--- src/rtl/serial_addsub_pkg.sv ---
// serial_addsub_pkg: shared types and sizing helpers for the serial add/sub unit.
//   state_t      - controller states (IDLE, RUN, DONE)
//   nchunk()     - number of CHUNK-bit slices in a WIDTH-bit operand
//   cnt_width()  - width of the chunk index counter, never below 1 bit
package serial_addsub_pkg;

    typedef enum logic [1:0] {
        IDLE = 2'd0,
        RUN  = 2'd1,
        DONE = 2'd2
    } state_t;

    function automatic int nchunk(input int width, input int chunk);
        return width / chunk;
    endfunction

    function automatic int cnt_width(input int n);
        return (n <= 1) ? 1 : $clog2(n);
    endfunction

endpackage

--- src/rtl/serial_addsub_chunk.sv ---
// addsub_chunk: combinational CHUNK-bit ripple-carry adder slice.
//   a, b      - CHUNK-bit addends
//   cin       - carry into bit 0
//   s         - CHUNK-bit sum
//   cout      - carry out of the top bit
//   c_msb_in  - carry into the top bit (signed overflow = c_msb_in ^ cout)
module addsub_chunk #(
    parameter int CHUNK = 4
) (
    input  logic [CHUNK-1:0] a,
    input  logic [CHUNK-1:0] b,
    input  logic             cin,
    output logic [CHUNK-1:0] s,
    output logic             cout,
    output logic             c_msb_in
);

    logic c;

    always_comb begin
        c        = cin;
        c_msb_in = 1'b0;
        s        = '0;
        for (int unsigned i = 0; i < CHUNK; i++) begin
            if (i == CHUNK - 1) begin
                c_msb_in = c;
            end
            s[i] = a[i] ^ b[i] ^ c;
            c    = (a[i] & b[i]) | (a[i] & c) | (b[i] & c);
        end
        cout = c;
    end

endmodule

--- src/rtl/serial_addsub.sv ---
// serial_addsub: multi-cycle two's-complement add/subtract unit.
// CHUNK bits are added per clock, so a WIDTH-bit operation takes WIDTH/CHUNK
// RUN cycles followed by a single DONE cycle.
//   clk, rst  - rising-edge clock, asynchronous active-high reset
//   start     - request, accepted only while ready=1
//   sub       - 0: X+Y, 1: X-Y (sampled with start)
//   acc       - 1: use current z as X instead of x (sampled with start)
//   x, y      - WIDTH-bit operands
//   ready     - high in IDLE
//   done      - one-cycle pulse when z and flags are updated
//   z         - registered result, held until the next done
//   carry     - carry out of the MSB (for sub: 1 = no borrow)
//   overflow  - signed overflow
//   zero      - z == 0
module serial_addsub
    import serial_addsub_pkg::*;
#(
    parameter int WIDTH = 16,
    parameter int CHUNK = 4
) (
    input  logic             clk,
    input  logic             rst,
    input  logic             start,
    input  logic             sub,
    input  logic             acc,
    input  logic [WIDTH-1:0] x,
    input  logic [WIDTH-1:0] y,
    output logic             ready,
    output logic             done,
    output logic [WIDTH-1:0] z,
    output logic             carry,
    output logic             overflow,
    output logic             zero
);

    localparam int NCHUNK = nchunk(WIDTH, CHUNK);
    localparam int KW     = cnt_width(NCHUNK);

    if (WIDTH < 2 || CHUNK < 1 || (WIDTH % CHUNK) != 0) begin : g_bad_params
        $error("serial_addsub: WIDTH must be >= 2 and CHUNK >= 1 must divide WIDTH");
    end

    state_t           state, state_n;
    logic [WIDTH-1:0] opa, opb;
    logic [WIDTH-1:0] part, part_n;
    logic [KW-1:0]    k;
    logic             rc;
    logic             last;

    logic [CHUNK-1:0] a_ch, b_ch, s_ch;
    logic             cout_ch, cmsb_ch;

    assign last = (k == KW'(NCHUNK - 1));

    always_comb begin
        a_ch = opa[int'(k)*CHUNK +: CHUNK];
        b_ch = opb[int'(k)*CHUNK +: CHUNK];
    end

    addsub_chunk #(.CHUNK(CHUNK)) u_chunk (
        .a        (a_ch),
        .b        (b_ch),
        .cin      (rc),
        .s        (s_ch),
        .cout     (cout_ch),
        .c_msb_in (cmsb_ch)
    );

    // Partial result with the current chunk merged in; on the last chunk this
    // is the complete result, so z/zero can be loaded on the same edge.
    always_comb begin
        part_n = part;
        part_n[int'(k)*CHUNK +: CHUNK] = s_ch;
    end

    always_ff @(posedge clk or posedge rst) begin
        if (rst) begin
            state <= IDLE;
        end else begin
            state <= state_n;
        end
    end

    always_comb begin
        state_n = state;
        case (state)
            IDLE:    if (start) state_n = RUN;
            RUN:     if (last)  state_n = DONE;
            DONE:    state_n = IDLE;
            default: state_n = IDLE;
        endcase
    end

    always_comb begin
        ready = (state == IDLE);
        done  = (state == DONE);
    end

    always_ff @(posedge clk or posedge rst) begin
        if (rst) begin
            opa      <= '0;
            opb      <= '0;
            part     <= '0;
            k        <= '0;
            rc       <= 1'b0;
            z        <= '0;
            carry    <= 1'b0;
            overflow <= 1'b0;
            zero     <= 1'b0;
        end else begin
            case (state)
                IDLE: begin
                    if (start) begin
                        opa  <= acc ? z : x;
                        // Subtraction as X + ~Y + 1, the +1 entering as carry-in.
                        opb  <= sub ? ~y : y;
                        rc   <= sub;
                        k    <= '0;
                        part <= '0;
                    end
                end
                RUN: begin
                    part <= part_n;
                    rc   <= cout_ch;
                    if (last) begin
                        k        <= '0;
                        z        <= part_n;
                        carry    <= cout_ch;
                        overflow <= cmsb_ch ^ cout_ch;
                        zero     <= (part_n == '0);
                    end else begin
                        k <= k + 1'b1;
                    end
                end
                default: ;
            endcase
        end
    end

endmodule

--- config.mk ---
export PLATFORM = asap7
export DESIGN_NAME = serial_addsub
export DESIGN_NICKNAME = d
export VERILOG_FILES = /design/src/rtl/serial_addsub_pkg.sv /design/src/rtl/serial_addsub_chunk.sv /design/src/rtl/serial_addsub.sv
export SDC_FILE = /design/constraint.sdc
export NUM_CORES = 1
export LEC_CHECK = 0
export BUFFER_PORTS_ARGS = -buffer_cell BUFx4_ASAP7_75t_R
export CORE_MARGIN = 1
export CORE_UTILIZATION = 25
export CORNER = TC
export CTS_BUF_LIST = BUFx8_ASAP7_75t_R BUFx16f_ASAP7_75t_R
export DETAILED_ROUTE_END_ITERATION = 8
export HOLD_SLACK_MARGIN = 6.0
export PLACE_DENSITY_LB_ADDON = 0.3
export SETUP_SLACK_MARGIN = 30.0
export SYNTH_ARGS = -nofsm -noshare
export SYNTH_HDL_FRONTEND = slang
export SYNTH_SLANG_ARGS = --single-unit
--- constraint.sdc ---
# times in ps, capacitances in fF
create_clock -name clk -period 1259 [get_ports clk]
set_input_delay 125.9 -clock clk [delete_from_list [all_inputs] [get_ports clk]]
set_output_delay 125.9 -clock clk [all_outputs]
set_load 0.5 [all_outputs]
==> impl_metrics.toml, run 1 <==
[status]
status = "completed"

[final_layout]
fillerInstances = 1101
mostFrequentLayoutCell = "OA21x2"
drive_gt1_frac = 0.3921
nNetsFinal = 541
final_cell_mix = "OA21x2, NAND2x1, DFFASRHQNx1, TIEHIx1, BUFx4"
multi_input_area_um2 = 26.91
n_antenna_cell = 0
area_growth_pct = 20.71
register_area_um2 = 26.54

[synth]
synth_cell_type_count = 29
synth_cells = 389
netlist_area_um2 = 57.59
ys_seq_elements = 70
yosys_warnings = 1
avgSynthCellArea_um2 = 0.1480
ys_seq_area_frac = 0.4608

[timing]
slew_headroom = 0.1473
rsz0062_at_grt = "false"
fin_crit_ps = 761.6
skew_ps = 4.258
finalHoldViolations = 0
maxSlewViolCount = 0
max_freq_ghz = 1.313
hold_slack_ps = 58.68
fin_ws_ps = 497.4
tightest_slew_ps = 272.9
tns_ps = 0
fin_crit_sh = 0.6049
finalSetupViolations = 0

[clocking]
cts_buffer_depth = 2
clk_latency_ps = 56
root_buffer = "BUFx8"
cts_sinks = 70
clk_pin_slew_ps = 17
cts_max_level = 3
cts_resized = 0
numCtsBuffers = 9
cts_setup_buffers = 0
cts_tree = "built"
cts_hold_buffers = 0

[floorplan]
core-area_um2 = 224.5
ios = 58
die_h_um = 17.18
start_util = 0.2565
die_w_um = 17.18
die-area_um2 = 295.0
row_count = 55

[drt]
drt_iter0_drc = 53
ant_nets = 0
routed_wl_um = 1266
viasPerCell = 6.286
route.detailed.drc = 0
dr.pass1.iters = 4
vias = 3866
wire_per_inst_um = 2.059

[place]
gp_congestion = 0.5528
post-dp-hpwl_um = 937.1
place_ws_ps = 505.4
placement.io_buffers = 57

[grt]
grt_pass1_vias = 3678
grt_pass1_wl_um = 1987
grt_usage = 0.05351
grt.overflow.total = 0
grt_max_degree = 71

[setup_path]
crit_type = "flop to flop"
end_kind = "flop"
crit_chain = "INVx1 -> OAI21x1 -> AO21x1 -> FAx1 -> INVx1 -> FAx1 -> INVx1 -> FAx1 -> INVx1 -> FAx1 -> AO32x1 -> OA211x2 -> AO32x1"
crit_fanout = 31
regToRegSetupSlack_ps = 497
required_ps = 1307
slowest_delay_ps = 163
cp-start-kind = "flop"
cp_slowest_cell = "FAx1"
arrival_ps = 810

[power]
ir_drop_mv = 1.749
p_leak_nw = 46.00
cellPowerDensity_mw_per_mm2 = 6399

[flow_run]
maxCapViolCount = 0

[hold_path]
hold_path_class = "flop to flop"
## sequential cells by signal, indices dropped and copies added, names as in the netlist
name,flops
carry,1
k,2
opa,16
opb,16
overflow,1
part,14
rc,1
state,2
z,16
zero,1
## per-stage QoR
step | utilization | total power, mW | cells | instance area (µm²)
after floorplan | - | 0.3588 | 458 | 60.61
after global routing | 0.3096 | 0.4629 | 615 | 69.52
after detailed placement | 0.2999 | 0.3910 | 599 | 67.35
after CTS | 0.3096 | 0.4459 | 615 | 69.52
after global placement | 0.2999 | 0.3906 | 599 | 67.35
final | 0.3096 | 0.4449 | 615 | 69.52
## per-layer routing
layer | vias up | GRT usage | wire length [µm]
M7 | - | 0 | 0
M6 | 0 | 0 | 0
M5 | 0 | 0.02035 | 58
M4 | 63 | 0.01640 | 73
M3 | 192 | 0.1087 | 655
M2 | 2180 | 0.1157 | 479
M1 | 1431 | - | -
## synthesized netlist by cell type, drive strengths merged
library cell	instances	area (µm²)
OA211	11	1.283
AO32	5	0.5832
AO22	2	0.2624
FA	4	0.8165
OAI21	9	1.050
AND2	7	0.6707
AND4	1	0.1166
OA21	73	7.450
XOR2	17	2.726
AND3	4	0.3499
INV	37	1.706
BUF	27	2.391
OR3	1	0.08748
AND5	1	0.1166
AO21	21	1.837
OAI22	14	2.041
NAND2	73	6.503
DFFASRHQN	70	26.54
TIEHI	1	0.04374
OR2	9	0.7873
NOR2	2	0.2333
## power by group
| group | leakage [nW] | switching [mW] | internal (mW) |
|---|---|---|---|
| clock network | 2.84 | 0.0274 | 0.0270 |
| registers | 12.6 | 0.0296 | 0.108 |
| logic | 30.6 | 0.130 | 0.123 |
## path summary, 6_finish.rpt
check / from / to / cells after the start
worst max-delay path: k[1] / zero / 13
worst min-delay path: part[15] / part[15] / 1
worst max register to register: k[1] / zero / 13
worst min register to register: part[15] / part[15] / 1
max in group asynchronous: rst / part[3] / 3
min in group asynchronous: rst / state[1] / 3
## final cells by class
type / instances / area share
Sequential cell: 70 / 0.3817
Tap cell: 110 / 0.04614
Timing Repair Buffer: 58 / 0.08494
Inverter: 37 / 0.02475
Tie cell: 70 / 0.04404
Clock buffer: 9 / 0.02265
Clock inverter: 7 / 0.008599
Multi-Input combinational cell: 254 / 0.3872
## critical path, delay by kind of cell (launching register included)
family,cells,cell delay [ps]
AO/OA/AOI/OAI,5,172
buffers and inverters,4,179
adder cells (fa/ha/maj),4,248
flip-flops,1,150
## cell families (layout without fill, tap and decap cells)
| group | count (synthesis) | after routing | synth area share |
|---|---|---|---|
| compound gates | 135 | 135 | 0.2519 |
| xor+xnor | 17 | 17 | 0.04734 |
| fa+ha+maj | 4 | 4 | 0.01418 |
| buf+inv | 64 | 111 | 0.07114 |
| flops | 70 | 70 | 0.4608 |
| other cells | 1 | 70 | 0.0007595 |
| simple gates | 98 | 98 | 0.1539 |
(Power assumes the default switching activity.)
==> run 2, diff against run 1 <==
- ABC_AREA: default -> 1
- clock period: 1259 -> 710 ps (I/O delays scaled with it)
==> run 2 against run 1 <==
Power is 71% higher. Sequential power increased by 71%. Largest cell class is now registers. Sequential share of layout area down 0.14 points. Sequential cell count is 2 higher. Hold slack gained 7.7 ps. Register-to-register slack got worse by 390 ps. Combinational power grew 69%. Critical endpoint unchanged. Utilization shrank 0.12 points.
==> impl_metrics.toml, run 2 <==
[synth]
synth_cells = 415
netlist_area_um2 = 59.75
ys_async_sr_fraction = 1.000
synth.area.top_cells = "DFFASRHQNx1, AO21x1, NOR2x1"
synth_cell_type_count = 32
synthFlopType = "DFFASRHQNx1"
yosys_warnings = 1
netlist.area_leader.share = 0.4568
yosysTopAreaCell = "DFFASRHQNx1"
synth_common_cells = "DFFASRHQNx1, INVx1, AO21x1"
avgSynthCellArea_um2 = 0.1440
ys_seq_elements = 72
ys_seq_area_frac = 0.4568

[drt]
wire_per_inst_um = 2.103
viasPerCell = 6.276
ant_nets = 0
dr.pass1.iters = 4
routed_wl_um = 1369
vias = 4086
route.detailed.drc = 0
drt_iter0_drc = 117

[timing]
fin_crit_sh = 0.8524
slew_headroom = 0.2645
finalHoldViolations = 0
fin_ws_ps = 104.8
tns_ps = 0
tightest_slew_ps = 235.4
skew_ps = 3.221
maxSlewViolCount = 0
fin_crit_ps = 605.2
max_freq_ghz = 1.652
finalSetupViolations = 0
rsz0062_at_grt = "false"

[clocking]
root_buffer = "BUFx8"
cts_buffer_depth = 2
cts_tree = "built"
cts_setup_buffers = 0
cts_resized = 0
clk_pin_slew_ps = 16
cts_hold_buffers = 0
clk_latency_ps = 54
numCtsBuffers = 9
cts_sinks = 72
cts_max_level = 3

[floorplan]
start_util = 0.2568
core-area_um2 = 232.7
ios = 58
die-area_um2 = 304.8
die_h_um = 17.46
row_count = 56
die_w_um = 17.46

[setup_path]
end_kind = "flop"
crit_type = "flop to flop"
r2r_cells = 17
rr_endpoint = "zero"
required_ps = 758
arrival_ps = 653
crit_fanout = 8
regToRegSetupSlack_ps = 105
cp-start-kind = "flop"
rr_startpoint = "k[0]"

[final_layout]
final_core_util = 0.3084
final_cell_mix = "INVx1, DFFASRHQNx1, TIEHIx1, BUFx4, AO21x1"
nNetsFinal = 575
area_growth_pct = 20.11
mostFrequentLayoutCell = "INVx1"
drive_gt1_frac = 0.2542
final_cells = 651
n_antenna_cell = 0

[place]
place_ws_ps = 106.6
post-dp-hpwl_um = 1020
gp_congestion = 0.5510
dp_cells = 635
placement.io_buffers = 57

[hold_path]
hold_start = "y[7]"
hold_path_class = "primary input to flop"
hold_depth = 3
min_to = "opb[7]"

[flow_run]
maxCapViolCount = 0

[grt]
grt_usage = 0.05578
grt_pass1_wl_um = 2094
grt.overflow.total = 0
grt_max_degree = 73
grt_pass1_vias = 3803

[status]
status = "completed"

[power]
p_leak_nw = 45.19
total_power_mw = 0.7608
cellPowerDensity_mw_per_mm2 = 10600
ir_drop_mv = 2.593
-- run 2: final cells by class --
| type | instances | area, µm² |
|---|---|---|
| Clock buffer | 11 | 1.925 |
| Clock inverter | 5 | 0.2770 |
| Fill cell | 1098 | 160.9 |
| Inverter | 77 | 3.558 |
| Multi-Input combinational cell | 241 | 26.13 |
| Sequential cell | 72 | 27.29 |
| Tap cell | 112 | 3.266 |
| Tie cell | 72 | 3.149 |
| Timing Repair Buffer | 61 | 6.167 |
-- run 2: how the worst max path moves through the flow --
stage	start	endpoint	slack, ps
6_report	k[0]	zero	105
5_1_grt	k[0]	zero	64
4_1_cts	k[0]	zero	102
3_5_place_dp	k[0]	zero	107
3_3_place_gp	k[0]	zero	110
2_1_floorplan	k[1]	zero	169
-- run 2: cells by family after synthesis --
group | count (synthesis) | synth area share
other | 1 | 0.0007321
flip-flops | 72 | 0.4568
XOR/XNOR | 17 | 0.04563
buffers and inverters | 101 | 0.1052
AND/OR/NAND/NOR | 92 | 0.1471
adder cells (fa/ha/maj) | 4 | 0.01367
AO/OA/AOI/OAI | 128 | 0.2308
-- run 2: report_power, final --
| group | total, mW | internal, mW | switching (mW) |
|---|---|---|---|
| Sequential | 0.236 | 0.191 | 0.0447 |
| Clock | 0.0972 | 0.0540 | 0.0432 |
| Combinational | 0.428 | 0.183 | 0.245 |
| Total | 0.761 | 0.428 | 0.333 |
-- run 2: critical path: stages, from the launching register on --
cell and delay (ps):
DFFASRHQNx1 106, INVx5 34, NOR2x1 29, AO22x1 36
AO221x1 36, FAx1 22, INVx1 19, FAx1 25
INVx1 19, FAx1 33, INVx1 20, FAx1 88
NAND3x1 46, NAND2x1 21, NAND2x1 16, NOR2x1 16
NAND3x1 18, OAI21x1 11
-- run 2: layer usage --
metal	share of wire	track usage	wire, µm
M2	0.40	0.1286	543
M3	0.48	0.1056	657
M4	0.091	0.02447	124
M5	0.032	0.01572	44
M6	0	0	0
M7	0	0	0
-- run 2: per-stage QoR --
step                area (µm²)  hold slack [ps]
floorplan                62.85            66.07
global placement         69.56            67.31
detailed placement       69.56            68.43
CTS                      71.76            64.83
global route             71.76            63.49
finish                   71.76            66.39
==> run 3, diff against run 2 <==
- CORE_UTILIZATION: 25 -> 32
==> run 3 against run 2 <==
Register-to-register slack better by 13 ps. Routed wire length down 5.8%. Cell count down 1.8%. Utilization up 8.1 points. Largest cell class unchanged.
==> impl_metrics.toml, run 3 (same netlist as run 2, synthesis figures left out) <==
[status]
status = "completed"

[grt]
grt_pass1_wl_um = 2018
grt_max_degree = 73
grt.overflow.total = 0
grt_util_m4 = 0.01835
grt_usage = 0.06589
use_m3 = 0.1204
grt_use_m2 = 0.1584
grt_pass1_vias = 3820
busiest_layer = "M2"

[floorplan]
core-area_um2 = 183.7
row_count = 50
ios = 58
start_util = 0.3252
die_w_um = 15.66
die-area_um2 = 245.4
die_h_um = 15.66

[timing]
fin_crit_sh = 0.8339
slew_headroom = 0.2683
skew_ps = 3.646
finalSetupViolations = 0
tightest_slew_ps = 234.1
max_freq_ghz = 1.689
finalHoldViolations = 0
rsz0062_at_grt = "false"
tns_ps = 0
fin_crit_ps = 592.0
maxSlewViolCount = 0

[drt]
routed_wl_um = 1289
wire_per_inst_um = 2.017
dr.pass1.iters = 5
vias = 4125
ant_nets = 0
route.detailed.drc = 0
drt_iter0_drc = 95
viasPerCell = 6.455

[final_layout]
postLayoutCellArea_um2 = 71.54
area_growth_pct = 19.74
mostFrequentLayoutCell = "INVx1"
final_cell_mix = "INVx1, DFFASRHQNx1, TIEHIx1, BUFx4, AO21x1"
nNetsFinal = 575
n_antenna_cell = 0
drive_gt1_frac = 0.2542

[clocking]
cts_tree = "built"
numCtsBuffers = 9
cts_sinks = 72
cts_max_level = 3
cts_resized = 0
cts_hold_buffers = 0
clk_pin_slew_ps = 16
root_buffer = "BUFx8"
clk_latency_ps = 54
cts_setup_buffers = 0
cts_buffer_depth = 2

[power]
cellPowerDensity_mw_per_mm2 = 10680
p_leak_nw = 45.41
ir_drop_mv = 2.785

[setup_path]
end_kind = "flop"
arrival_ps = 640
regToRegSetupSlack_ps = 118
crit_fanout = 8
rr_startpoint = "k[0]"
crit_type = "flop to flop"
r2r_cells = 17
required_ps = 758
rr_endpoint = "zero"
cp-start-kind = "flop"

[place]
gp_congestion = 0.5669
dpl_cell_area_um2 = 69.21
post-dp-hpwl_um = 939.9
placement.io_buffers = 57

[hold_path]
hold_start = "y[9]"
min_to = "opb[9]"
hold_path_class = "primary input to flop"
hold_depth = 3

[flow_run]
maxCapViolCount = 0
run 3: worst max path at each step:
| stage | from | depth (start not counted) | end |
|---|---|---|---|
| after CTS | k[0] | 17 | zero |
| after global placement | k[0] | 17 | zero |
| final | k[0] | 17 | zero |
| after global routing | k[0] | 17 | zero |
| after floorplan | k[1] | 17 | zero |
| after detailed placement | k[0] | 17 | zero |
run 3: where the power goes:
group | switching, mW | total, mW | internal [mW] | leakage, nW
sequential | 0.0437 | 0.235 | 0.191 | 12.0
combinational | 0.246 | 0.428 | 0.183 | 30.4
clock | 0.0426 | 0.101 | 0.0585 | 3.07
run 3: layer usage:
layer / wire length, µm / vias up / share of wire
M7: 0 / - / 0
M6: 0 / 0 / 0
M5: 54 / 0 / 0.042
M4: 103 / 44 / 0.080
M3: 597 / 245 / 0.46
M2: 534 / 2324 / 0.41
M1: - / 1512 / -
run 3: cell type report:
cell class / count / area, µm²
tap: 100 / 2.916
sequential: 72 / 27.29
clock inverter: 4 / 0.2333
multi-input combinational: 241 / 26.13
timing repair buffer: 61 / 6.167
inverter: 77 / 3.558
clock buffer: 12 / 2.100
tie: 72 / 3.149
fill: 920 / 112.2
run 3: metrics by stage:
step / setup slack (ps) / hold slack, ps / total power, mW / utilization / std cells
after floorplan: 169.4 / 66.07 / 0.5991 / - / 486
after global placement: 129.4 / 67.19 / 0.6645 / 0.3767 / 623
after detailed placement: 112.9 / 67.62 / 0.6651 / 0.3767 / 623
after CTS: 111.6 / 64.45 / 0.7673 / 0.3894 / 639
after global routing: 85.05 / 64.43 / 0.7958 / 0.3894 / 639
final: 118.0 / 66.10 / 0.7641 / 0.3894 / 639
run 3: worst max-delay path, stage by stage (launching register included):
cell	delay [ps]
DFFASRHQNx1	93
INVx5	31
NOR2x1	28
AO22x1	37
AO221x1	36
FAx1	25
INVx1	20
FAx1	26
INVx1	19
FAx1	33
INVx1	20
FAx1	88
NAND3x1	47
NAND2x1	20
NAND2x1	16
NOR2x1	15
NAND3x1	18
OAI21x1	11
